===== src/rtl/bbc_csr_pkg.sv =====
// Shared types and constants for the CSR bus initiator.
package bbc_csr_pkg;

    localparam int unsigned CSR_SEL_W              = 16;
    localparam int unsigned CSR_ADDR_W             = 16;
    localparam int unsigned CSR_DATA_W             = 32;
    localparam int unsigned TIMEOUT_CYCLES_DEFAULT = 255;

    localparam logic [CSR_DATA_W-1:0] CSR_DATA_ZERO    = 32'h0000_0000;
    localparam logic [CSR_DATA_W-1:0] CSR_TIMEOUT_DATA = 32'hFFFF_FFFF;

    typedef enum logic [1:0] {
        ST_IDLE      = 2'd0,
        ST_REQUEST   = 2'd1,
        ST_READ_WAIT = 2'd2,
        ST_RESPOND   = 2'd3
    } csr_state_e;

    // True while a bus transaction is outstanding and the abort timer may run.
    function automatic logic is_busy(input csr_state_e s);
        return (s == ST_REQUEST) || (s == ST_READ_WAIT);
    endfunction

endpackage


===== src/rtl/bbc_csr_initiator_if.sv =====
// Host command, CSR bus and completion signals of the initiator.
interface bbc_csr_initiator_if;
    import bbc_csr_pkg::*;

    logic                  cmd_valid;
    logic                  cmd_ready;
    logic                  cmd_read_not_write;
    logic [CSR_SEL_W-1:0]  cmd_select;
    logic [CSR_ADDR_W-1:0] cmd_address;
    logic [CSR_DATA_W-1:0] cmd_data;

    logic                  csr_request__valid;
    logic                  csr_request__read_not_write;
    logic [CSR_SEL_W-1:0]  csr_request__select;
    logic [CSR_ADDR_W-1:0] csr_request__address;
    logic [CSR_DATA_W-1:0] csr_request__data;

    logic                  csr_response__ack;
    logic                  csr_response__read_data_valid;
    logic [CSR_DATA_W-1:0] csr_response__read_data;

    logic                  rsp_valid;
    logic [CSR_DATA_W-1:0] rsp_data;
    logic                  rsp_timeout;

    modport master (
        input  cmd_valid, cmd_read_not_write, cmd_select, cmd_address, cmd_data,
        output cmd_ready,
        output csr_request__valid, csr_request__read_not_write,
               csr_request__select, csr_request__address, csr_request__data,
        input  csr_response__ack, csr_response__read_data_valid, csr_response__read_data,
        output rsp_valid, rsp_data, rsp_timeout
    );

    modport slave (
        output cmd_valid, cmd_read_not_write, cmd_select, cmd_address, cmd_data,
        input  cmd_ready,
        input  csr_request__valid, csr_request__read_not_write,
               csr_request__select, csr_request__address, csr_request__data,
        output csr_response__ack, csr_response__read_data_valid, csr_response__read_data,
        input  rsp_valid, rsp_data, rsp_timeout
    );

endinterface


===== src/rtl/bbc_csr_timeout_timer.sv =====
// Abort timer for outstanding CSR transactions; exists only when
// BBC_CSR_INITIATOR_TIMEOUT_EN is defined.
`ifdef BBC_CSR_INITIATOR_TIMEOUT_EN
module bbc_csr_timeout_timer
    import bbc_csr_pkg::*;
#(
    parameter int unsigned LIMIT = TIMEOUT_CYCLES_DEFAULT
) (
    input  logic clk,
    input  logic reset_n,
    input  logic clear,
    input  logic enable,
    output logic expired
);

    localparam int unsigned TIMER_W = 16;
    localparam logic [TIMER_W-1:0] LAST_COUNT = TIMER_W'(LIMIT - 32'd1);

    logic [TIMER_W-1:0] count_q;
    logic [TIMER_W-1:0] count_d;

    // Next count: clear dominates, otherwise count while enabled.
    always_comb begin
        count_d = count_q;
        if (clear) begin
            count_d = {TIMER_W{1'b0}};
        end else if (enable) begin
            count_d = count_q + {{(TIMER_W-1){1'b0}}, 1'b1};
        end else begin
            count_d = count_q;
        end
    end

    // Count register.
    always_ff @(posedge clk or negedge reset_n) begin
        if (!reset_n) begin
            count_q <= {TIMER_W{1'b0}};
        end else begin
            count_q <= count_d;
        end
    end

    // Fires during the LIMIT-th enabled cycle, so the abort lands after LIMIT cycles.
    assign expired = enable && (count_q == LAST_COUNT);

endmodule
`endif


===== src/rtl/bbc_csr_initiator.sv =====
// Single-outstanding CSR bus initiator with registered outputs.
// Optional abort timer enabled by BBC_CSR_INITIATOR_TIMEOUT_EN.
module bbc_csr_initiator
    import bbc_csr_pkg::*;
#(
    parameter int unsigned TIMEOUT_CYCLES = TIMEOUT_CYCLES_DEFAULT
) (
    input  logic                 clk,
    input  logic                 reset_n,
    bbc_csr_initiator_if.master  csr_if
);

    csr_state_e            state_q, state_d;
    logic                  cmd_ready_q, cmd_ready_d;
    logic                  req_valid_q, req_valid_d;
    logic                  req_rnw_q, req_rnw_d;
    logic [CSR_SEL_W-1:0]  req_sel_q, req_sel_d;
    logic [CSR_ADDR_W-1:0] req_addr_q, req_addr_d;
    logic [CSR_DATA_W-1:0] req_data_q, req_data_d;
    logic                  rsp_valid_q, rsp_valid_d;
    logic [CSR_DATA_W-1:0] rsp_data_q, rsp_data_d;
    logic                  rsp_timeout_q, rsp_timeout_d;
    logic                  timer_expired_s;

`ifdef BBC_CSR_INITIATOR_TIMEOUT_EN
    logic timer_clear_s;
    logic timer_enable_s;

    assign timer_enable_s = is_busy(state_q);
    assign timer_clear_s  = !timer_enable_s ||
                            ((state_q == ST_REQUEST) && csr_if.csr_response__ack);

    bbc_csr_timeout_timer #(
        .LIMIT (TIMEOUT_CYCLES)
    ) u_timer (
        .clk     (clk),
        .reset_n (reset_n),
        .clear   (timer_clear_s),
        .enable  (timer_enable_s),
        .expired (timer_expired_s)
    );
`else
    // No timer: never expires (TIMEOUT_CYCLES is never zero).
    assign timer_expired_s = (TIMEOUT_CYCLES == 32'd0);
`endif

    // Next-state and next-output logic; responses from the bus win over expiry.
    always_comb begin
        state_d       = state_q;
        req_valid_d   = req_valid_q;
        req_rnw_d     = req_rnw_q;
        req_sel_d     = req_sel_q;
        req_addr_d    = req_addr_q;
        req_data_d    = req_data_q;
        rsp_data_d    = rsp_data_q;
        rsp_timeout_d = rsp_timeout_q;

        case (state_q)
            ST_IDLE: begin
                if (csr_if.cmd_valid && cmd_ready_q) begin
                    state_d     = ST_REQUEST;
                    req_valid_d = 1'b1;
                    req_rnw_d   = csr_if.cmd_read_not_write;
                    req_sel_d   = csr_if.cmd_select;
                    req_addr_d  = csr_if.cmd_address;
                    req_data_d  = csr_if.cmd_read_not_write ? CSR_DATA_ZERO : csr_if.cmd_data;
                end else begin
                    state_d = ST_IDLE;
                end
            end
            ST_REQUEST: begin
                if (csr_if.csr_response__ack || timer_expired_s) begin
                    req_valid_d = 1'b0;
                    req_rnw_d   = 1'b0;
                    req_sel_d   = {CSR_SEL_W{1'b0}};
                    req_addr_d  = {CSR_ADDR_W{1'b0}};
                    req_data_d  = CSR_DATA_ZERO;
                end else begin
                    req_valid_d = req_valid_q;
                end
                if (csr_if.csr_response__ack) begin
                    if (!req_rnw_q) begin
                        state_d       = ST_RESPOND;
                        rsp_data_d    = CSR_DATA_ZERO;
                        rsp_timeout_d = 1'b0;
                    end else if (csr_if.csr_response__read_data_valid) begin
                        state_d       = ST_RESPOND;
                        rsp_data_d    = csr_if.csr_response__read_data;
                        rsp_timeout_d = 1'b0;
                    end else begin
                        state_d = ST_READ_WAIT;
                    end
                end else if (timer_expired_s) begin
                    state_d       = ST_RESPOND;
                    rsp_data_d    = CSR_TIMEOUT_DATA;
                    rsp_timeout_d = 1'b1;
                end else begin
                    state_d = ST_REQUEST;
                end
            end
            ST_READ_WAIT: begin
                if (csr_if.csr_response__read_data_valid) begin
                    state_d       = ST_RESPOND;
                    rsp_data_d    = csr_if.csr_response__read_data;
                    rsp_timeout_d = 1'b0;
                end else if (timer_expired_s) begin
                    state_d       = ST_RESPOND;
                    rsp_data_d    = CSR_TIMEOUT_DATA;
                    rsp_timeout_d = 1'b1;
                end else begin
                    state_d = ST_READ_WAIT;
                end
            end
            ST_RESPOND: begin
                state_d = ST_IDLE;
            end
            default: begin
                state_d     = ST_IDLE;
                req_valid_d = 1'b0;
                req_rnw_d   = 1'b0;
                req_sel_d   = {CSR_SEL_W{1'b0}};
                req_addr_d  = {CSR_ADDR_W{1'b0}};
                req_data_d  = CSR_DATA_ZERO;
            end
        endcase

        cmd_ready_d = (state_d == ST_IDLE);
        rsp_valid_d = (state_d == ST_RESPOND);
    end

    // State and output registers.
    always_ff @(posedge clk or negedge reset_n) begin
        if (!reset_n) begin
            state_q       <= ST_IDLE;
            cmd_ready_q   <= 1'b0;
            req_valid_q   <= 1'b0;
            req_rnw_q     <= 1'b0;
            req_sel_q     <= {CSR_SEL_W{1'b0}};
            req_addr_q    <= {CSR_ADDR_W{1'b0}};
            req_data_q    <= CSR_DATA_ZERO;
            rsp_valid_q   <= 1'b0;
            rsp_data_q    <= CSR_DATA_ZERO;
            rsp_timeout_q <= 1'b0;
        end else begin
            state_q       <= state_d;
            cmd_ready_q   <= cmd_ready_d;
            req_valid_q   <= req_valid_d;
            req_rnw_q     <= req_rnw_d;
            req_sel_q     <= req_sel_d;
            req_addr_q    <= req_addr_d;
            req_data_q    <= req_data_d;
            rsp_valid_q   <= rsp_valid_d;
            rsp_data_q    <= rsp_data_d;
            rsp_timeout_q <= rsp_timeout_d;
        end
    end

    assign csr_if.cmd_ready                   = cmd_ready_q;
    assign csr_if.csr_request__valid          = req_valid_q;
    assign csr_if.csr_request__read_not_write = req_rnw_q;
    assign csr_if.csr_request__select         = req_sel_q;
    assign csr_if.csr_request__address        = req_addr_q;
    assign csr_if.csr_request__data           = req_data_q;
    assign csr_if.rsp_valid                   = rsp_valid_q;
    assign csr_if.rsp_data                    = rsp_data_q;
    assign csr_if.rsp_timeout                 = rsp_timeout_q;

endmodule


===== src/flat_wrapper.sv =====
// flat-port wrapper written by rule: the top's interface ports become plain ports
module bbc_csr_initiator_flat import bbc_csr_pkg::*;
#(
    parameter int unsigned TIMEOUT_CYCLES = TIMEOUT_CYCLES_DEFAULT
)
  (clk, reset_n, csr_if_cmd_valid, csr_if_cmd_read_not_write, csr_if_cmd_select, csr_if_cmd_address, csr_if_cmd_data, csr_if_cmd_ready, csr_if_csr_request__valid, csr_if_csr_request__read_not_write, csr_if_csr_request__select, csr_if_csr_request__address, csr_if_csr_request__data, csr_if_csr_response__ack, csr_if_csr_response__read_data_valid, csr_if_csr_response__read_data, csr_if_rsp_valid, csr_if_rsp_data, csr_if_rsp_timeout);
  bbc_csr_initiator_if csr_if_i ();
  input  logic clk;
  input  logic reset_n;
  input wire logic [$bits(csr_if_i.cmd_valid)-1:0] csr_if_cmd_valid;
  input wire logic [$bits(csr_if_i.cmd_read_not_write)-1:0] csr_if_cmd_read_not_write;
  input wire logic [$bits(csr_if_i.cmd_select)-1:0] csr_if_cmd_select;
  input wire logic [$bits(csr_if_i.cmd_address)-1:0] csr_if_cmd_address;
  input wire logic [$bits(csr_if_i.cmd_data)-1:0] csr_if_cmd_data;
  output wire logic [$bits(csr_if_i.cmd_ready)-1:0] csr_if_cmd_ready;
  output wire logic [$bits(csr_if_i.csr_request__valid)-1:0] csr_if_csr_request__valid;
  output wire logic [$bits(csr_if_i.csr_request__read_not_write)-1:0] csr_if_csr_request__read_not_write;
  output wire logic [$bits(csr_if_i.csr_request__select)-1:0] csr_if_csr_request__select;
  output wire logic [$bits(csr_if_i.csr_request__address)-1:0] csr_if_csr_request__address;
  output wire logic [$bits(csr_if_i.csr_request__data)-1:0] csr_if_csr_request__data;
  input wire logic [$bits(csr_if_i.csr_response__ack)-1:0] csr_if_csr_response__ack;
  input wire logic [$bits(csr_if_i.csr_response__read_data_valid)-1:0] csr_if_csr_response__read_data_valid;
  input wire logic [$bits(csr_if_i.csr_response__read_data)-1:0] csr_if_csr_response__read_data;
  output wire logic [$bits(csr_if_i.rsp_valid)-1:0] csr_if_rsp_valid;
  output wire logic [$bits(csr_if_i.rsp_data)-1:0] csr_if_rsp_data;
  output wire logic [$bits(csr_if_i.rsp_timeout)-1:0] csr_if_rsp_timeout;
  assign csr_if_i.cmd_valid = csr_if_cmd_valid;
  assign csr_if_i.cmd_read_not_write = csr_if_cmd_read_not_write;
  assign csr_if_i.cmd_select = csr_if_cmd_select;
  assign csr_if_i.cmd_address = csr_if_cmd_address;
  assign csr_if_i.cmd_data = csr_if_cmd_data;
  assign csr_if_cmd_ready = csr_if_i.cmd_ready;
  assign csr_if_csr_request__valid = csr_if_i.csr_request__valid;
  assign csr_if_csr_request__read_not_write = csr_if_i.csr_request__read_not_write;
  assign csr_if_csr_request__select = csr_if_i.csr_request__select;
  assign csr_if_csr_request__address = csr_if_i.csr_request__address;
  assign csr_if_csr_request__data = csr_if_i.csr_request__data;
  assign csr_if_i.csr_response__ack = csr_if_csr_response__ack;
  assign csr_if_i.csr_response__read_data_valid = csr_if_csr_response__read_data_valid;
  assign csr_if_i.csr_response__read_data = csr_if_csr_response__read_data;
  assign csr_if_rsp_valid = csr_if_i.rsp_valid;
  assign csr_if_rsp_data = csr_if_i.rsp_data;
  assign csr_if_rsp_timeout = csr_if_i.rsp_timeout;
  bbc_csr_initiator #(.TIMEOUT_CYCLES(TIMEOUT_CYCLES)) u_core (.clk(clk), .reset_n(reset_n), .csr_if(csr_if_i));
endmodule

===== config.mk =====
export PLATFORM = asap7
export DESIGN_NAME = bbc_csr_initiator_flat
export DESIGN_NICKNAME = d
export VERILOG_FILES = /design/src/rtl/bbc_csr_pkg.sv /design/src/rtl/bbc_csr_initiator_if.sv /design/src/rtl/bbc_csr_timeout_timer.sv /design/src/rtl/bbc_csr_initiator.sv /design/src/flat_wrapper.sv
export SDC_FILE = /design/constraint.sdc
export NUM_CORES = 1
export LEC_CHECK = 0
export BUFFER_PORTS_ARGS = -buffer_cell BUFx2_ASAP7_75t_R
export CORE_MARGIN = 3
export CORE_UTILIZATION = 45
export CORNER = BC
export CTS_CLUSTER_SIZE = 8
export DETAILED_ROUTE_END_ITERATION = 8
export PLACE_DENSITY = 0.78
export SETUP_SLACK_MARGIN = 15.0
export SLEW_MARGIN = 15
export SYNTH_ARGS = -nofsm -noshare
export SYNTH_HDL_FRONTEND = slang
export SYNTH_SLANG_ARGS = --single-unit

===== constraint.sdc =====
# times in ps, capacitances in fF
create_clock -name clk -period 170 [get_ports clk]
set_clock_uncertainty 20 [all_clocks]
set_input_delay 34 -clock clk [delete_from_list [all_inputs] [get_ports clk]]
set_output_delay 34 -clock clk [all_outputs]
set_load 1 [all_outputs]

===== asap7_excerpts/config.mk =====
# Some lines of asap7/config.mk
# The design's config.mk overrides what is set with ?=.
export DONT_USE_CELLS          = *x1p*_ASAP7* *xp*_ASAP7*
export DONT_USE_CELLS          += SDF* ICG*
export MIN_ROUTING_LAYER       ?= M2
export MIN_CLK_ROUTING_LAYER   ?= M4
export MAX_ROUTING_LAYER       ?= M7

===== asap7_excerpts/tech.lef =====
# Some lines of asap7/lef/asap7_tech_1x_201209.lef
LAYER M1
  TYPE ROUTING ;
  DIRECTION VERTICAL ;
  PITCH 0.036 ;
  WIDTH 0.018 ;
END M1
LAYER M2
  TYPE ROUTING ;
  DIRECTION HORIZONTAL ;
  WIDTH 0.018 ;
  PITCH 0.045 0.036 ;
END M2
LAYER M3
  TYPE ROUTING ;
  DIRECTION VERTICAL ;
  PITCH 0.036 ;
  WIDTH 0.018 ;
END M3
LAYER M4
  TYPE ROUTING ;
  DIRECTION HORIZONTAL ;
  PITCH 0.048 ;
  WIDTH 0.024 ;
END M4
LAYER M5
  TYPE ROUTING ;
  DIRECTION VERTICAL ;
  PITCH 0.048 ;
  WIDTH 0.024 ;
END M5
LAYER M6
  TYPE ROUTING ;
  DIRECTION HORIZONTAL ;
  PITCH 0.064 ;
  WIDTH 0.032 ;
END M6
LAYER M7
  TYPE ROUTING ;
  DIRECTION VERTICAL ;
  PITCH 0.064 ;
  WIDTH 0.032 ;
  TYPE ROUTING ;
  DIRECTION VERTICAL ;
END M7
# Some lines of asap7/lef/asap7sc7p5t_28_R_1x_220121a.lef
SITE asap7sc7p5t
  CLASS CORE ;
  SIZE 0.054 BY 0.270 ;
END asap7sc7p5t

===== asap7_excerpts/setRC.tcl =====
# Some lines of asap7/setRC.tcl
# kohm/um and fF/um, for estimates until the routed wires are extracted.
set_layer_rc -layer M2 -resistance 4.62311E-02 -capacitance 1.84542E-01
set_layer_rc -layer M3 -resistance 3.63251E-02 -capacitance 1.53955E-01
set_layer_rc -layer M4 -resistance 2.03083E-02 -capacitance 1.89434E-01
set_layer_rc -layer M5 -resistance 1.93005E-02 -capacitance 1.71593E-01
set_layer_rc -layer M6 -resistance 1.18619E-02 -capacitance 1.76146E-01
set_layer_rc -layer M7 -resistance 1.25311E-02 -capacitance 1.47030E-01
set_wire_rc -signal -resistance 3.23151E-02 -capacitance 1.73323E-01
set_wire_rc -clock -resistance 5.13971E-02 -capacitance 1.44549E-01

===== asap7_excerpts/cells.lib =====
/* An excerpt, not the whole library; the values are those that the flow read. It holds, for a
   selection of cell families, the type with the most total area after synthesis (run 1). It also
   covers part of the worst setup path after synthesis (run 1). Delay tables are given for some arcs
   of that path. Further tables are examples, with their first few index points only. Units and
   nominal conditions, the same in each file, are given once. Other cells, attributes and tables are
   omitted. */
/* asap7/lib/NLDM/asap7sc7p5t_AO_RVT_FF_nldm_211120.lib.gz */
library (asap7sc7p5t_AO_RVT_FF_nldm_211120) {
  delay_model : table_lookup;
  capacitive_load_unit (1,ff);
  leakage_power_unit : "1pW";
  time_unit : "1ps";
  voltage_unit : "1V";
  nom_temperature : 0;
  nom_voltage : 0.77;
  operating_conditions (PVT_0P77V_0C) {
    process : 1;
    temperature : 0;
    voltage : 0.77;
  }
  lu_table_template (delay_template_7x7_x1) {
    variable_1 : input_net_transition;
    variable_2 : total_output_net_capacitance;
  }
  power_lut_template (power_template_7x7_x1) {
    variable_1 : input_transition_time;
    variable_2 : total_output_net_capacitance;
  }
  cell (AO21x1_ASAP7_75t_R) {
    area : 0.08748;
    pin (Y) {
      direction : output;
      function : "(A1 * A2) + (B)";
      timing () {
        related_pin : "A2";
        timing_sense : positive_unate;
        timing_type : combinational;
        cell_fall (delay_template_7x7_x1) {
          index_1 ("5, 10, 20, 40, 80, 160, 320");
          index_2 ("0.72, 1.44, 2.88, 5.76, 11.52, 23.04, 46.08");
          values ( \
            "13.5205, 15.6911, 19.4653, 26.3651, 39.7711, 66.3741, 119.53", \
            "14.8948, 17.0571, 20.8193, 27.7271, 41.1169, 67.7302, 120.902", \
            "17.4909, 19.6835, 23.4778, 30.3877, 43.7983, 70.4115, 123.585", \
            "21.1703, 23.4258, 27.2584, 34.3194, 47.8001, 74.4034, 127.569", \
            "26.5069, 28.8672, 32.8303, 39.9146, 53.4545, 80.2446, 133.423", \
            "34.1768, 36.7735, 40.9373, 48.097, 61.5962, 88.3598, 141.811", \
            "45.7735, 48.6897, 53.2838, 60.7222, 74.4077, 100.927, 154.238" \
          );
        }
      }
    }
    pin (A1) {
      direction : input;
      capacitance : 0.620008;
      rise_capacitance : 0.620008;
      fall_capacitance : 0.611597;
    }
    pin (A2) {
      direction : input;
      capacitance : 0.634173;
      rise_capacitance : 0.634173;
      fall_capacitance : 0.634001;
    }
    pin (B) {
      direction : input;
      capacitance : 0.634463;
      rise_capacitance : 0.626818;
      fall_capacitance : 0.634463;
    }
  }
  cell (AO32x1_ASAP7_75t_R) {
    area : 0.11664;
    leakage_power () {
      value : 81.0493;
    }
    pin (Y) {
      direction : output;
      function : "(A1 * A2 * A3) + (B1 * B2)";
      internal_power () {
        related_pin : "B2";
        when : "(!A1 * !A2 * !A3 * B1)";
        rise_power (power_template_7x7_x1) {
          index_1 ("5, 10, 20");
          index_2 ("0.72, 1.44, 2.88");
          values ( \
            "0.130127, 0.134861, 0.140233", \
            "0.126424, 0.130827, 0.136158", \
            "0.122802, 0.124407, 0.130467" \
          );
        }
      }
    }
    pin (A1) {
      direction : input;
      capacitance : 0.555933;
      rise_capacitance : 0.551033;
      fall_capacitance : 0.555933;
    }
    pin (A2) {
      direction : input;
      capacitance : 0.469737;
      rise_capacitance : 0.469737;
      fall_capacitance : 0.466388;
    }
    pin (A3) {
      direction : input;
      capacitance : 0.517448;
      rise_capacitance : 0.517448;
      fall_capacitance : 0.513832;
    }
    pin (B1) {
      direction : input;
      capacitance : 0.485909;
      rise_capacitance : 0.485159;
      fall_capacitance : 0.485909;
    }
    pin (B2) {
      direction : input;
      capacitance : 0.443089;
      rise_capacitance : 0.443089;
      fall_capacitance : 0.437955;
    }
  }
}
/* asap7/lib/NLDM/asap7sc7p5t_INVBUF_RVT_FF_nldm_220122.lib.gz */
library (asap7sc7p5t_INVBUF_RVT_FF_nldm_211120) {
  lu_table_template (delay_template_7x7_x1) {
    variable_1 : input_net_transition;
    variable_2 : total_output_net_capacitance;
  }
  cell (BUFx2_ASAP7_75t_R) {
    area : 0.0729;
    pin (Y) {
      direction : output;
      function : "A";
      timing () {
        related_pin : "A";
        timing_sense : positive_unate;
        timing_type : combinational;
        cell_fall (delay_template_7x7_x1) {
          index_1 ("5, 10, 20, 40, 80, 160, 320");
          index_2 ("1.44, 2.88, 5.76, 11.52, 23.04, 46.08, 92.16");
          values ( \
            "13.3951, 15.6055, 19.421, 26.363, 39.8217, 66.6058, 120.096", \
            "15.033, 17.2451, 21.0313, 27.9712, 41.4448, 68.2199, 121.71", \
            "18.1586, 20.3794, 24.1683, 31.066, 44.5322, 71.325, 124.821", \
            "22.9131, 25.2633, 29.1814, 36.1697, 49.6531, 76.4239, 129.922", \
            "29.5341, 32.0679, 36.0939, 43.2757, 56.7233, 83.4518, 136.725", \
            "38.7051, 41.5085, 45.8997, 53.2235, 66.7106, 93.3994, 146.873", \
            "51.8613, 55.0698, 59.9474, 67.7138, 81.4166, 108.192, 161.789" \
          );
        }
      }
    }
    pin (A) {
      direction : input;
      capacitance : 0.577042;
      rise_capacitance : 0.577042;
      fall_capacitance : 0.576706;
    }
  }
  cell (INVx1_ASAP7_75t_R) {
    area : 0.04374;
    leakage_power () {
      value : 32.6162;
    }
    pin (Y) {
      direction : output;
      function : "!A";
    }
    pin (A) {
      direction : input;
      capacitance : 0.683716;
      rise_capacitance : 0.683678;
      fall_capacitance : 0.683716;
    }
  }
}
/* asap7/lib/NLDM/asap7sc7p5t_SIMPLE_RVT_FF_nldm_211120.lib.gz */
library (asap7sc7p5t_SIMPLE_RVT_FF_nldm_250407) {
  lu_table_template (delay_template_7x7) {
    variable_1 : input_net_transition;
    variable_2 : total_output_net_capacitance;
  }
  cell (NAND2x1_ASAP7_75t_R) {
    area : 0.08748;
    cell_leakage_power : 73.0228;
    leakage_power () {
      value : 73.0228;
    }
    pin (Y) {
      direction : output;
      function : "(!A) + (!B)";
    }
    pin (A) {
      direction : input;
      capacitance : 1.07898;
      rise_capacitance : 1.07898;
      fall_capacitance : 1.04531;
    }
    pin (B) {
      direction : input;
      capacitance : 1.08055;
      rise_capacitance : 1.07894;
      fall_capacitance : 1.08055;
    }
  }
  cell (OR3x1_ASAP7_75t_R) {
    area : 0.08748;
    pin (Y) {
      direction : output;
      function : "(A) + (B) + (C)";
      timing () {
        related_pin : "A";
        timing_sense : positive_unate;
        timing_type : combinational;
        cell_fall (delay_template_7x7) {
          index_1 ("5, 10, 20, 40, 80, 160, 320");
          index_2 ("0.72, 1.44, 2.88, 5.76, 11.52, 23.04, 46.08");
          values ( \
            "17.9991, 20.5635, 24.8166, 32.2026, 45.8747, 72.5993, 125.823", \
            "19.2306, 21.7854, 26.045, 33.4353, 47.1098, 73.841, 127.065", \
            "22.079, 24.6317, 28.8915, 36.2849, 49.9621, 76.7037, 129.928", \
            "26.5332, 29.1725, 33.542, 41.0852, 54.8386, 81.5859, 134.822", \
            "33.1559, 35.8486, 40.2492, 47.8224, 61.7935, 88.764, 142.04", \
            "43.2044, 46.103, 50.6897, 58.3465, 72.2511, 99.2284, 152.798", \
            "59.3552, 62.4705, 67.4788, 75.4555, 89.3861, 116.242, 169.615" \
          );
        }
      }
    }
    pin (A) {
      direction : input;
      capacitance : 0.653695;
      rise_capacitance : 0.653695;
      fall_capacitance : 0.652467;
    }
    pin (B) {
      direction : input;
      capacitance : 0.613187;
      rise_capacitance : 0.60146;
      fall_capacitance : 0.613187;
    }
    pin (C) {
      direction : input;
      capacitance : 0.646268;
      rise_capacitance : 0.633163;
      fall_capacitance : 0.646268;
    }
  }
}
/* asap7/lib/NLDM/asap7sc7p5t_SEQ_RVT_FF_nldm_220123.lib */
library (asap7sc7p5t_SEQ_RVT_FF_nldm_220123) {
  power_lut_template (passive_power_template_7x1) {
    variable_1 : input_transition_time;
  }
  cell (DFFASRHQNx1_ASAP7_75t_R) {
    area : 0.37908;
    leakage_power () {
      value : 190.671;
    }
    pin (QN) {
      direction : output;
      function : "IQN";
    }
    pin (CLK) {
      direction : input;
      capacitance : 0.503152;
      rise_capacitance : 0.503152;
      fall_capacitance : 0.502958;
      internal_power () {
        when : "(!D * !RESETN * !SETN * !QN)";
        rise_power (passive_power_template_7x1) {
          index_1 ("5, 10, 20");
          values ( \
            "0.3345, 0.32966, 0.324972" \
          );
        }
      }
    }
    pin (D) {
      direction : input;
      capacitance : 0.623429;
      rise_capacitance : 0.623429;
      fall_capacitance : 0.620511;
    }
    pin (RESETN) {
      direction : input;
      capacitance : 0.802909;
      rise_capacitance : 0.802909;
      fall_capacitance : 0.800303;
    }
    pin (SETN) {
      direction : input;
      capacitance : 1.16446;
      rise_capacitance : 1.16211;
      fall_capacitance : 1.16446;
    }
    ff (IQN,IQNN) {
      clear : "!SETN";
      clocked_on : "CLK";
      next_state : "!D";
      preset : "!RESETN";
    }
  }
}

# Word-level counts from Yosys, hierarchy flattened
# Cells that the tools add are included.
dict set report op_classes {
  add_sub_neg 0
  mul 0
  n_div 0
  n_lt_le_gt_ge 0
  n_eq_ne 6
  n_shift 0
  n_mux 27
  n_bitwise 0
  n_reduce_logical 7
}
# op count
set op_table {}
lappend op_table {{$mux W32} 6}
lappend op_table {{$pmux W32 S2} 2}
lappend op_table {{$pmux W16 S2} 2}
lappend op_table {{$mux W16} 3}
lappend op_table {{$mux W1} 8}
lappend op_table {{$pmux W2 S4} 1}
lappend op_table {{$eq A2 B2 Y1 const B} 3}
lappend op_table {{$pmux W1 S2} 3}
lappend op_table {{$logic_not A2 Y1} 2}
lappend op_table {{$mux W2} 2}
lappend op_table {{$reduce_bool A2 Y1} 2}
lappend op_table {{$reduce_and A3 Y1} 1}
lappend op_table {{$eq A2 B1 Y1 const B} 1}
lappend op_table {{$ne A2 B1 Y1 const B} 1}
lappend op_table {{$ne A2 B2 Y1 const B} 1}
lappend op_table {{$reduce_and A2 Y1} 1}
lappend op_table {{$logic_and A1 B1 Y1} 1}
dict set report totals {
  register_bits 103
  latch_bits 0
  mem_bits_rw 0
  romBits 0
  inputBits 102
  output_inout_bits 101
  elab_cells 50
  mem_count 0
}

# Depth between registers and ports, before layout
# Gate-level depths: netlist (run 1).
dict set report logic_depth {
  depth_word 5
  ltp_mapped 6
  ltp_nobuf 4
}

# Worst setup path after synthesis (run 1)
# OpenSTA, ideal clock, no wires.
dict set report synth_path {
  path_type {reg-to-reg}
  start {register u_core.state_q[1]}
  end {register u_core.rsp_data_q[10] (netlist: u_core.csr_if.rsp_data[10])}
  setup_ps 15.4
  t_arrival_ps 156.7
  required_time_ps 134.6
  setup_slack_ps -22.1
  stages_incl_launch_ff 7
  path_buffers 2
  path_cell_list {DFFASRHQNx1 -> INVx1 -> OR3x1 -> AO21x1 -> BUFx2 -> BUFx6f -> AOI22x1}
}
dict set report synth_between {
  elab_chain_cells 3
  word_cells_on_any_way 6
  cone_classes {3 x eq/ne; 1 x mux; 2 x reduce/logical}
}
# element line_no
set synth_rtl {}
lappend synth_rtl {{start, declared} bbc_csr_initiator.sv:13} ;# csr_state_e state_q, state_d;
lappend synth_rtl {{start signal, assigned} bbc_csr_initiator.sv:145} ;# state_q <= state_d;
lappend synth_rtl {{$eq A2 B1 Y1 / $eq A2 B2 Y1 (equally long branches)} bbc_csr_initiator.sv:58} ;# case (state_q)
lappend synth_rtl {{$ne A2 B2 Y1 (no source line) / $reduce_bool A2 Y1 (equally long branches)} --}
lappend synth_rtl {{$reduce_and A2 Y1 (no source line)} --}
lappend synth_rtl {{end signal, assigned} bbc_csr_initiator.sv:153} ;# rsp_data_q <= rsp_data_d;
lappend synth_rtl {{end, declared} bbc_csr_initiator.sv:21} ;# logic [CSR_DATA_W-1:0] rsp_data_q, rsp_data_d;
# Parallel ways exist; a longest one is shown, timed or not.
# A chain may end at the register's enable or synchronous reset.

# Worst setup path in the final report (run 1)
dict set report layout_path {
  start {register u_core.state_q[1]}
  end {register u_core.req_addr_q[9] (netlist: u_core.csr_if.csr_request__address[9])}
}
dict set report layout_between {
  elab_chain_cells 3
  word_cells_on_any_way 7
  cone_classes {3 x eq/ne; 1 x mux; 3 x reduce/logical}
}
# element line_no
set layout_rtl {}
lappend layout_rtl {{$eq A2 B1 Y1 / $logic_not A2 Y1 (equally long branches)} bbc_csr_initiator.sv:58}
lappend layout_rtl {{$ne A2 B2 Y1 (no source line), or another cell as far along} --}
lappend layout_rtl {{$reduce_and A3 Y1 (no source line)} --}
lappend layout_rtl {{end signal, assigned} bbc_csr_initiator.sv:139} ;# req_addr_q <= {CSR_ADDR_W{1'b0}};
lappend layout_rtl {{end signal, assigned} bbc_csr_initiator.sv:150} ;# req_addr_q <= req_addr_d;
lappend layout_rtl {{end, declared} bbc_csr_initiator.sv:18} ;# logic [CSR_ADDR_W-1:0] req_addr_q, req_addr_d;
# Parallel ways exist; a longest one is shown, timed or not.

# Cells and area after synthesis (run 1), for the excerpt's cell types
# cell_type count total_area_um2
set synth_cells_by_type {}
lappend synth_cells_by_type {DFFASRHQNx1 103 39.045}
lappend synth_cells_by_type {AO32x1 64 7.465}
lappend synth_cells_by_type {INVx1 105 4.593}
lappend synth_cells_by_type {NAND2x1 36 3.149}
lappend synth_cells_by_type {BUFx2 17 1.239}
lappend synth_cells_by_type {AO21x1 4 0.350}
lappend synth_cells_by_type {OR3x1 2 0.175}
lappend synth_cells_by_type {{other types (14)} 60 7.946}
lappend synth_cells_by_type {total 391 63.962}

# Cell delays on the worst setup path before layout (run 1)
# OpenSTA, ideal clock, no wires.
dict set report synth_path_start {
  path_type {reg-to-reg}
  launch_clk_at_ps 0.0
}
# cell_type pins edges input_transition_ps load_cap_fF cell_delay_ps
set synth_path_arcs {}
lappend synth_path_arcs {DFFASRHQNx1 CLK->QN rise->rise 0.0 2.02 41.3}
lappend synth_path_arcs {INVx1 A->Y rise->fall 22.0 2.96 15.0}
lappend synth_path_arcs {OR3x1 A->Y fall->fall 19.1 4.10 31.8}
lappend synth_path_arcs {AO21x1 A2->Y fall->fall 25.1 0.58 18.0}
lappend synth_path_arcs {BUFx2 A->Y fall->fall 7.1 5.32 19.5}
lappend synth_path_arcs {BUFx6f A->Y fall->fall 16.2 13.35 20.4}
lappend synth_path_arcs {AOI22x1 A2->Y fall->rise 14.9 0.62 10.8}
dict set report synth_path_end {
  t_arrival_ps 156.7
  required_time_ps 134.6
  setup_slack_ps -22.1
}

==> results of run 1 <==
## how the worst min path moves through the flow
stage	startpoint	endpoint	slack (ps)	cells past startpoint
final	csr_if_cmd_address[14]	u_core.csr_if.csr_request__address[14]	2	4
after global routing	csr_if_cmd_address[10]	u_core.csr_if.csr_request__address[10]	0.02	4
after CTS	csr_if_csr_response__read_data[17]	u_core.csr_if.rsp_data[17]	-22	3
after detailed placement	u_core.csr_if.rsp_data[19]	u_core.csr_if.rsp_data[19]	19	1
after global placement	u_core.csr_if.rsp_data[22]	u_core.csr_if.rsp_data[22]	18	1
after floorplan	reset_n	u_core.csr_if.cmd_ready	-3	0
## what timing repair did
action,CTS,global route
pin swaps,4,34
hold buffers,170,49
resized for setup,116,10
setup buffers,39,20
endpoints found under the setup margin,204,204
hold endpoints to repair,112,35
gates cloned,3,2
## sequential cells by signal, summed over array words and instances, names as in the netlist, 2 cells and up
register,flops
u_core.state_q,2
u_core.csr_if.csr_request__data,32
u_core.csr_if.rsp_data,32
u_core.csr_if.csr_request__address,16
u_core.csr_if.csr_request__select,16
## cells by family after synthesis
group / Yosys count
simple gates: 47
flops: 103
compound gates: 103
other cells: 1
buf+inv: 137
## placed cells by master, fill, tap and decap left out, types with 10 or more instances in the layout
| master | count |
|---|---|
| TIEHIx1 | 103 |
| BUFx4 | 10 |
| AO32x1 | 64 |
| BUFx3 | 177 |
| DFFASRHQNx1 | 103 |
| BUFx6f | 20 |
| INVx1 | 104 |
| NAND2x1 | 33 |
| AOI22x1 | 31 |
| BUFx2 | 321 |
## routing by layer
layer	up-vias	wire length, um	GRT usage
M1	2415	-	-
M2	3482	682	0.152
M3	744	1280	0.170
M4	126	509	0.0753
M5	0	169	0.0368
M6	0	0	0
M7	-	0	0
## power breakdown
group / total [mW] / switching, mW / leakage, nW / internal [mW]
Clock: 0.582 / 0.299 / 1.63 / 0.283
Combinational: 2.82 / 1.31 / 43.2 / 1.52
Sequential: 1.56 / 0.175 / 11.3 / 1.39
## worst max-delay path, cell delays in order (launching register included)
cell         delay [ps]
DFFASRHQNx1          49
BUFx3                18
AND4x2               33
NOR2x2               16
BUFx3                24
AO32x1               26
## layout make-up
class,count,area share
tie,103,0.0400
tap,86,0.0223
inverter,106,0.0415
multi-input combinational,150,0.154
sequential,103,0.347
timing repair buffer,521,0.377
clock buffer,15,0.0171
clock inverter,1,0.000777
==> impl_metrics.tcl, run 1 <==
set metrics [dict create \
    outcome "finished, violations left" \
    violations "setup timing" \
    period_share 1.13 \
    finalPower_mw 4.97 \
    drt_iter0_markers 228 \
    syn_area_sq_um 64.0 \
    drive_gt1_frac 0.549 \
    synth_simple_gate_area_share 0.0659 \
    clk_pin_slew_worst_paths_ps 21 \
    worst_slew_pin_slew_ps 53.6 \
    synthXorXnorAreaFrac 0 \
    drt-wirelength-per-cell_um 2.44 \
    clk_latency_ps 49 \
    core_area_sq_um 138 \
    overflow 0 \
    cts_inserted_buffers 9 \
    maxSlewViolCount 0 \
    ys_warn_count 1 \
    r2r-start "u_core.state_q[1]" \
    holdWs_ps 1.73 \
    grt_pass1_vias 6180 \
    syn_avg_cell_area_sq_um 0.164 \
    place_ws_ps -18.2 \
    stdcell_count 1085 \
    fmax_ghz 5.20 \
    drtAntennaViolNets 0 \
    cts_root_buffer "BUFx4" \
    ir_drop_v 0.0183 \
    seq_area_sq_um 39.0 \
    layout_setup_ws_ps -22.5 \
    yosys.area_share.adder 0 \
    drc_errors 0 \
    viasPerCell 6.24 \
    vias 6767 \
    dpl.hpwl_um 1610 \
    power_density_nw_per_um2 44200 \
    cp-startpoint "u_core.state_q[1]" \
    fp.dieH_um 17.9 \
    ys.flop_type "DFFASRHQNx1" \
    synth_top_area_cell "DFFASRHQNx1" \
    rr_worst_depth 5 \
    cts.htree.levels 3 \
    drt_pass1_iterations 4 \
    synth_top_area_share 0.610 \
    placementRows 43 \
    final_core_util 0.816 \
    nFillCells 529 \
    synth_compound_area_frac 0.201 \
    die_w_um 17.9 \
    r2r_slack_ps -22 \
    min-delay-path-class "input pin to register" \
    initial_utilization 0.464 \
    post-place-cells 786 \
    stdcell_area_sq_um 113 \
    postPlaceCellArea_sq_um 86.5 \
    yosys.cell_count.top_type "INVx1" \
    multi_input_area_sq_um 17.3 \
    critPathCaptureType "register" \
    port_buffers 202 \
    crit_type "register to register" \
    cp.required_ps 196 \
    fin_tns_setup_ps -2045 \
    synth_common_cells "105 x INVx1, 103 x DFFASRHQNx1, 64 x AO32x1" \
    gp_congestion 0.558 \
    r2r-end "u_core.csr_if.csr_request__address[9]" \
    path_max_fanout 13 \
    slew_headroom 0.832 \
    nets 1096 \
    io_pins 203 \
    area_growth_pct 75.9 \
    cts.sinks 103 \
    arrival_ps 219 \
    leakagePower_nw 56.1 \
    grtUsageTotal 0.0879 \
    yosys_register_bits 103 \
    crit_end "u_core.csr_if.csr_request__address[9]" \
    drv_cap 0 \
    n_antenna_cell 0 \
    cts_buffer_depth 2 \
    cts_tree "done" \
    synth_comb_area_leader "compound AO/OA/AOI/OAI gates" \
    setup_viol 153 \
    grt_first_pass_wirelength_um 3500 \
    synthArstFlopShare 1.00 \
    grt_setup_unrepaired "yes" \
    synth_cells 391 \
    start_kind "register" \
    ys_seq_area_frac 0.610 \
    synth_cell_types 21 \
    synth_area_leaders "DFFASRHQNx1 61%, AO32x1 12%, INVx1 7.2%" \
    wl_um 2640 \
    post-route-min-period_ps 192 \
    grt_max_degree 22 \
    dieArea_sq_um 321 \
    hold_violations 0 \
]
No activity file was read; power rests on OpenSTA's default activity.
==> run 2, diff against run 1 <==
- PLACE_DENSITY: 0.78 -> 0.88
==> run 2 against run 1 <==
The run still ends with setup timing unresolved; clock power down 2%; global-route usage hardly changed; wire length rose by 3.3%; utilization increased by 2.2 points; largest power group unchanged.
==> impl_metrics.tcl, run 2 (synthesis gave the netlist of run 1 again) <==
set metrics [dict create \
    holdPathStages 4 \
    fmax_ghz 5.17 \
    stdcell_area_sq_um 116 \
    nets 1125 \
    vias 7110 \
    cts_buffer_depth 2 \
    port_buffers 202 \
    leakagePower_nw 59.2 \
    die_w_um 17.9 \
    fp.dieH_um 17.9 \
    clk_latency_ps 50 \
    power_density_nw_per_um2 44900 \
    start_kind "register" \
    layout_setup_ws_ps -23.5 \
    r2r-end "u_core.csr_if.csr_request__data[13]" \
    area_growth_pct 80.7 \
    io_pins 203 \
    drtAntennaViolNets 0 \
    cts.htree.levels 3 \
    routedLengthm2_um 704 \
    clk_pin_slew_worst_paths_ps 24 \
    slew_headroom 0.777 \
    period_share 1.14 \
    maxSlewViolCount 0 \
    ir_drop_v 0.0199 \
    drc_errors 0 \
    post-place-cells 784 \
    post-route-min-period_ps 194 \
    cp.required_ps 186 \
    final_cell_mix "332 x BUFx2, 186 x BUFx3, 103 x DFFASRHQNx1, 103 x TIEHIx1, 102 x INVx1" \
    drt_pass1_iterations 4 \
    n_antenna_cell 0 \
    drt_iter0_markers 204 \
    crit_type "register to register" \
    initial_utilization 0.464 \
    grt_first_pass_wirelength_um 3520 \
    setup_viol 171 \
    dpl.hpwl_um 1630 \
    outcome "finished, violations left" \
    gp_congestion 0.571 \
    hold_violations 0 \
    dieArea_sq_um 321 \
    crit_end "u_core.csr_if.csr_request__data[13]" \
    grt_pass1_vias 6163 \
    wl_um 2730 \
    grtUsageTotal 0.0880 \
    cts.sinks 103 \
    path_max_fanout 25 \
    viasPerCell 6.38 \
    wl_m3_um 1350 \
    drive_gt1_frac 0.564 \
    violations "setup timing" \
    stdcell_count 1114 \
    critPathCaptureType "register" \
    drv_cap 0 \
    cts_tree "done" \
    postPlaceCellArea_sq_um 86.3 \
    grt_max_degree 38 \
    worst_slew_pin_slew_ps 71.4 \
    cp-startpoint "u_core.state_q[1]" \
    r2r-start "u_core.state_q[1]" \
    rr_worst_depth 4 \
    placementRows 43 \
    final_common_cell "BUFx2" \
    r2r_slack_ps -24 \
    cts_root_buffer "BUFx4" \
    min-delay-path-class "input pin to register" \
    wl_m4_um 478 \
    core_area_sq_um 138 \
    drt-wirelength-per-cell_um 2.45 \
    cts_inserted_buffers 9 \
    overflow 0 \
    arrival_ps 210 \
    grt_setup_unrepaired "yes" \
]
## run 2: cell count changes in the layout (fill, tap and decap cells not counted), sizes merged
cell,previous run,this run
BUF,536,562
INV,107,109
NOR2,3,4
## run 2: how the worst min path moves through the flow
stage	startpoint	endpoint
3_3_place_gp	u_core.csr_if.rsp_data[19]	u_core.csr_if.rsp_data[19]
5_1_grt	csr_if_cmd_address[15]	u_core.csr_if.csr_request__address[15]
4_1_cts	csr_if_cmd_read_not_write	u_core.csr_if.csr_request__read_not_write
6_report	csr_if_cmd_address[15]	u_core.csr_if.csr_request__address[15]
3_5_place_dp	u_core.csr_if.rsp_data[14]	u_core.csr_if.rsp_data[14]
2_1_floorplan	reset_n	u_core.csr_if.cmd_ready
## run 2: cell type report
cell class | count | area [sq um]
Inverter | 106 | 4.69
Tie cell | 103 | 4.51
Clock buffer | 13 | 1.63
Multi-Input combinational cell | 151 | 17.4
Clock inverter | 3 | 0.277
Sequential cell | 103 | 39.0
Fill cell | 460 | 22.3
Tap cell | 86 | 2.51
Timing Repair Buffer | 549 | 45.5
## run 2: metrics by stage
step | power [mW] | worst slack [ps] | hold WS, ps | setup TNS, ps | util
after floorplan | 2.88 | -17.4 | -2.90 | -1430 | -
after global placement | 3.55 | -11.9 | 18.2 | -934 | 0.625
after detailed placement | 3.60 | -15.3 | 18.4 | -1191 | 0.625
after CTS | 4.77 | -17.1 | -22.4 | -1412 | 0.778
after global routing | 5.34 | -25.1 | -0.764 | -2869 | 0.838
final | 5.18 | -23.5 | 1.47 | -2030 | 0.838
## run 2: metal layers
| layer | up-vias | global-route usage | part of all wire |
|---|---|---|---|
| M6 | 0 | 0 | 0.0011 |
| M2 | 3663 | 0.150 | 0.26 |
| M1 | 2474 | - | - |
| M3 | 814 | 0.175 | 0.49 |
| M5 | 4 | 0.0454 | 0.071 |
| M7 | - | 0 | 0 |
| M4 | 155 | 0.0634 | 0.18 |
## run 2: worst max-delay path, cell delays in order, from the launching register on
cell	delay (ps)
DFFASRHQNx1	46
BUFx3	17
AND4x2	36
BUFx3	29
AO32x1	23
## run 2: power by group
part           switching (mW)  internal (mW)
Clock                   0.317          0.253
Sequential              0.183           1.39
Combinational            1.37           1.68
Total                    1.87           3.32
## run 2: what timing repair did
action / 4_1_cts / 5_1_grt
setup endpoints to repair: 203 / 203
endpoints found under the hold margin: 141 / 46
resized for setup: 132 / 24
setup buffers: 41 / 30
pin swaps: 12 / 29
cloned: 5 / 8
hold buffers: 170 / 60
==> run 3, diff against run 2 <==
- CORE_UTILIZATION: 45 -> 44
- PLACE_DENSITY: 0.88 -> 0.87
- SYNTH_HIERARCHICAL: unset -> 1
- SYNTH_MINIMUM_KEEP_SIZE: unset -> 0
==> run 3 against run 2 <==
The flow still finishes with violations (setup timing); wire length decreased by 3.7%; design area is 6.8% lower; synthesized cell count fell by 8.4%; worst hold slack gained 0.46 ps; cell count fell by 7.5%; global-route usage decreased by 0.12 points; total power shrank 15%; sequential power shrank 8%; register-to-register slack lost 11 ps; maximum frequency shrank 5.2%; sequential cell count is the same; critical path type unchanged; critical endpoint is now u_core/csr_if.rsp_data[5]; largest cell class unchanged; largest power group unchanged; highest routed layer is now M7.
==> impl_metrics.tcl, run 3 <==
set metrics [dict create \
    fmax_ghz 4.90 \
    cts_inserted_buffers 9 \
    drc_errors 0 \
    layout_setup_ws_ps -34.1 \
    path_max_fanout 22 \
    wl_m4_um 429 \
    drt-wirelength-per-cell_um 2.55 \
    yosys.cell_count.top_type "INVx1" \
    ys_seq_area_frac 0.649 \
    grt_pass1_vias 5834 \
    violations "setup timing" \
    n_antenna_cell 0 \
    die_w_um 17.7 \
    setup_viol 158 \
    synth_common_cells "105 x INVx1, 103 x DFFASRHQNx1, 68 x AO32x1" \
    yosys_register_bits 103 \
    cts_buffer_depth 2 \
    dpl.hpwl_um 1540 \
    placementRows 42 \
    gp_congestion 0.555 \
    viasPerCell 6.44 \
    ys.flop_type "DFFASRHQNx1" \
    dieArea_sq_um 313 \
    slowest_delay_ps 56 \
    fp.dieH_um 17.7 \
    final_core_util 0.814 \
    nets 1044 \
    initial_utilization 0.455 \
    routedLengthm2_um 667 \
    core_area_sq_um 132 \
    wl_m3_um 1310 \
    cts.sinks 103 \
    cts_root_buffer "BUFx4" \
    syn_area_sq_um 60.2 \
    synth_area_leaders "DFFASRHQNx1 65%, AO32x1 13%, INVx1 7.6%" \
    synth_top_area_cell "DFFASRHQNx1" \
    cp_slowest_cell "DFFASRHQNx1" \
    critPathCaptureType "register" \
    cp_num_buf_inv 3 \
    drv_cap 0 \
    drt_iter0_markers 254 \
    drtAntennaViolNets 0 \
    vias 6641 \
    cp_common_cell "BUFx6f" \
    start_kind "register" \
    wl_um 2630 \
    drt_pass1_iterations 4 \
    outcome "finished, violations left" \
    leakagePower_nw 53.0 \
    port_buffers 202 \
    drive_gt1_frac 0.590 \
    fin_tns_setup_ps -3084 \
    area_growth_pct 78.9 \
    clk_latency_ps 50 \
    path_delay_family "flip-flops" \
    cts_tree "done" \
    clk_pin_slew_worst_paths_ps 22 \
    arrival_ps 230 \
    crit_type "register to register" \
    multi_input_area_sq_um 14.5 \
    grt_max_degree 39 \
    worst_slew_pin_slew_ps 60.8 \
    period_share 1.20 \
    synth_top_area_share 0.649 \
    synth_cell_types 22 \
    final_common_cell "BUFx2" \
    nFillCells 442 \
    synthArstFlopShare 1.00 \
    cts.htree.levels 3 \
    ys_warn_count 33 \
    post-route-min-period_ps 204 \
    holdWs_ps 1.92 \
    cp_cell_sequence "BUFx3 > BUFx6f > AND2x2 > AO21x2 > BUFx6f > AO32x2" \
    ir_drop_v 0.0185 \
    power_density_nw_per_um2 40800 \
    grt_first_pass_wirelength_um 3370 \
    io_pins 203 \
    hold_violations 0 \
    synth_cells 358 \
    min-delay-path-class "input pin to register" \
    cp.required_ps 196 \
    finalPower_mw 4.40 \
    stdcell_area_sq_um 108 \
    grtUsageTotal 0.0867 \
    overflow 0 \
    syn_avg_cell_area_sq_um 0.168 \
    maxSlewViolCount 0 \
    final_cell_mix "338 x BUFx2, 135 x BUFx3, 104 x INVx1" \
    slew_headroom 0.810 \
    postPlaceCellArea_sq_um 81.8 \
    seq_area_sq_um 39.0 \
    grt_setup_unrepaired "yes" \
]
## run 3: cells by family (layout without fill, tap and decap cells)
group           Yosys count  in the layout  share of synthesized area
buf+inv                 135            620                      0.118
simple gates             16             18                     0.0276
other cells               1            103                   0.000727
compound gates          103            103                      0.205
flops                   103            103                      0.649
## run 3: through the flow
| step | std cells | setup slack [ps] |
|---|---|---|
| detailed placement | 738 | -23.3 |
| floorplan | 460 | -28.3 |
| global route | 1031 | -36.0 |
| CTS | 924 | -24.3 |
| global placement | 738 | -18.8 |
| finish | 1031 | -34.1 |
## run 3: power by group
part	total [mW]	internal [mW]	switching [mW]
Combinational	2.36	1.33	1.03
Clock	0.581	0.283	0.298
Sequential	1.45	1.32	0.137
## run 3: cell type report
cell class / count / area share
clock buffer: 15 / 0.0179
tap: 84 / 0.0227
sequential: 103 / 0.363
timing repair buffer: 498 / 0.376
multi-input combinational: 121 / 0.135
tie: 103 / 0.0418
inverter: 106 / 0.0433
clock inverter: 1 / 0.000812
## run 3: path summary, 6_finish.rpt
| kind | from | to | slack (ps) | depth (start not counted) |
|---|---|---|---|---|
| hold / removal | csr_if_csr_response__read_data[1] | u_core/csr_if.rsp_data[1] | 2 | 4 |
| setup / recovery | u_core/state_q[1] | u_core/csr_if.rsp_data[5] | -34 | 6 |
| min in group asynchronous | reset_n | u_core/csr_if.csr_request__data[25] | 4 | 4 |
| hold reg to reg | u_core/csr_if.csr_request__data[5] | u_core/csr_if.csr_request__data[5] | 27 | 2 |
| setup reg to reg | u_core/state_q[1] | u_core/csr_if.rsp_data[5] | -34 | 6 |
| max in group asynchronous | reset_n | u_core/csr_if.csr_request__select[2] | 104 | 4 |
## run 3: worst reg2reg max path, stage by stage (launching register included)
cell         delay, ps
DFFASRHQNx1         56
BUFx3               22
BUFx6f              13
AND2x2              14
AO21x2              18
BUFx6f              16
AO32x2              41
## run 3: layer usage
layer	part of all wire	track usage	vias up
M1	-	-	2317
M2	0.25	0.141	3402
M3	0.50	0.178	760
M4	0.16	0.0513	158
M5	0.084	0.0562	2
M6	0	0	2
M7	0.0015	0	-
## run 3: repair_timing
action | in CTS | in global routing
setup buffers | 12 | 19
pin swaps | 1 | 4
resized for setup | 114 | 27
endpoints found under the setup margin | 202 | 202
gates cloned | 3 | 7
hold buffers | 155 | 81
endpoints found under the hold margin | 130 | 62
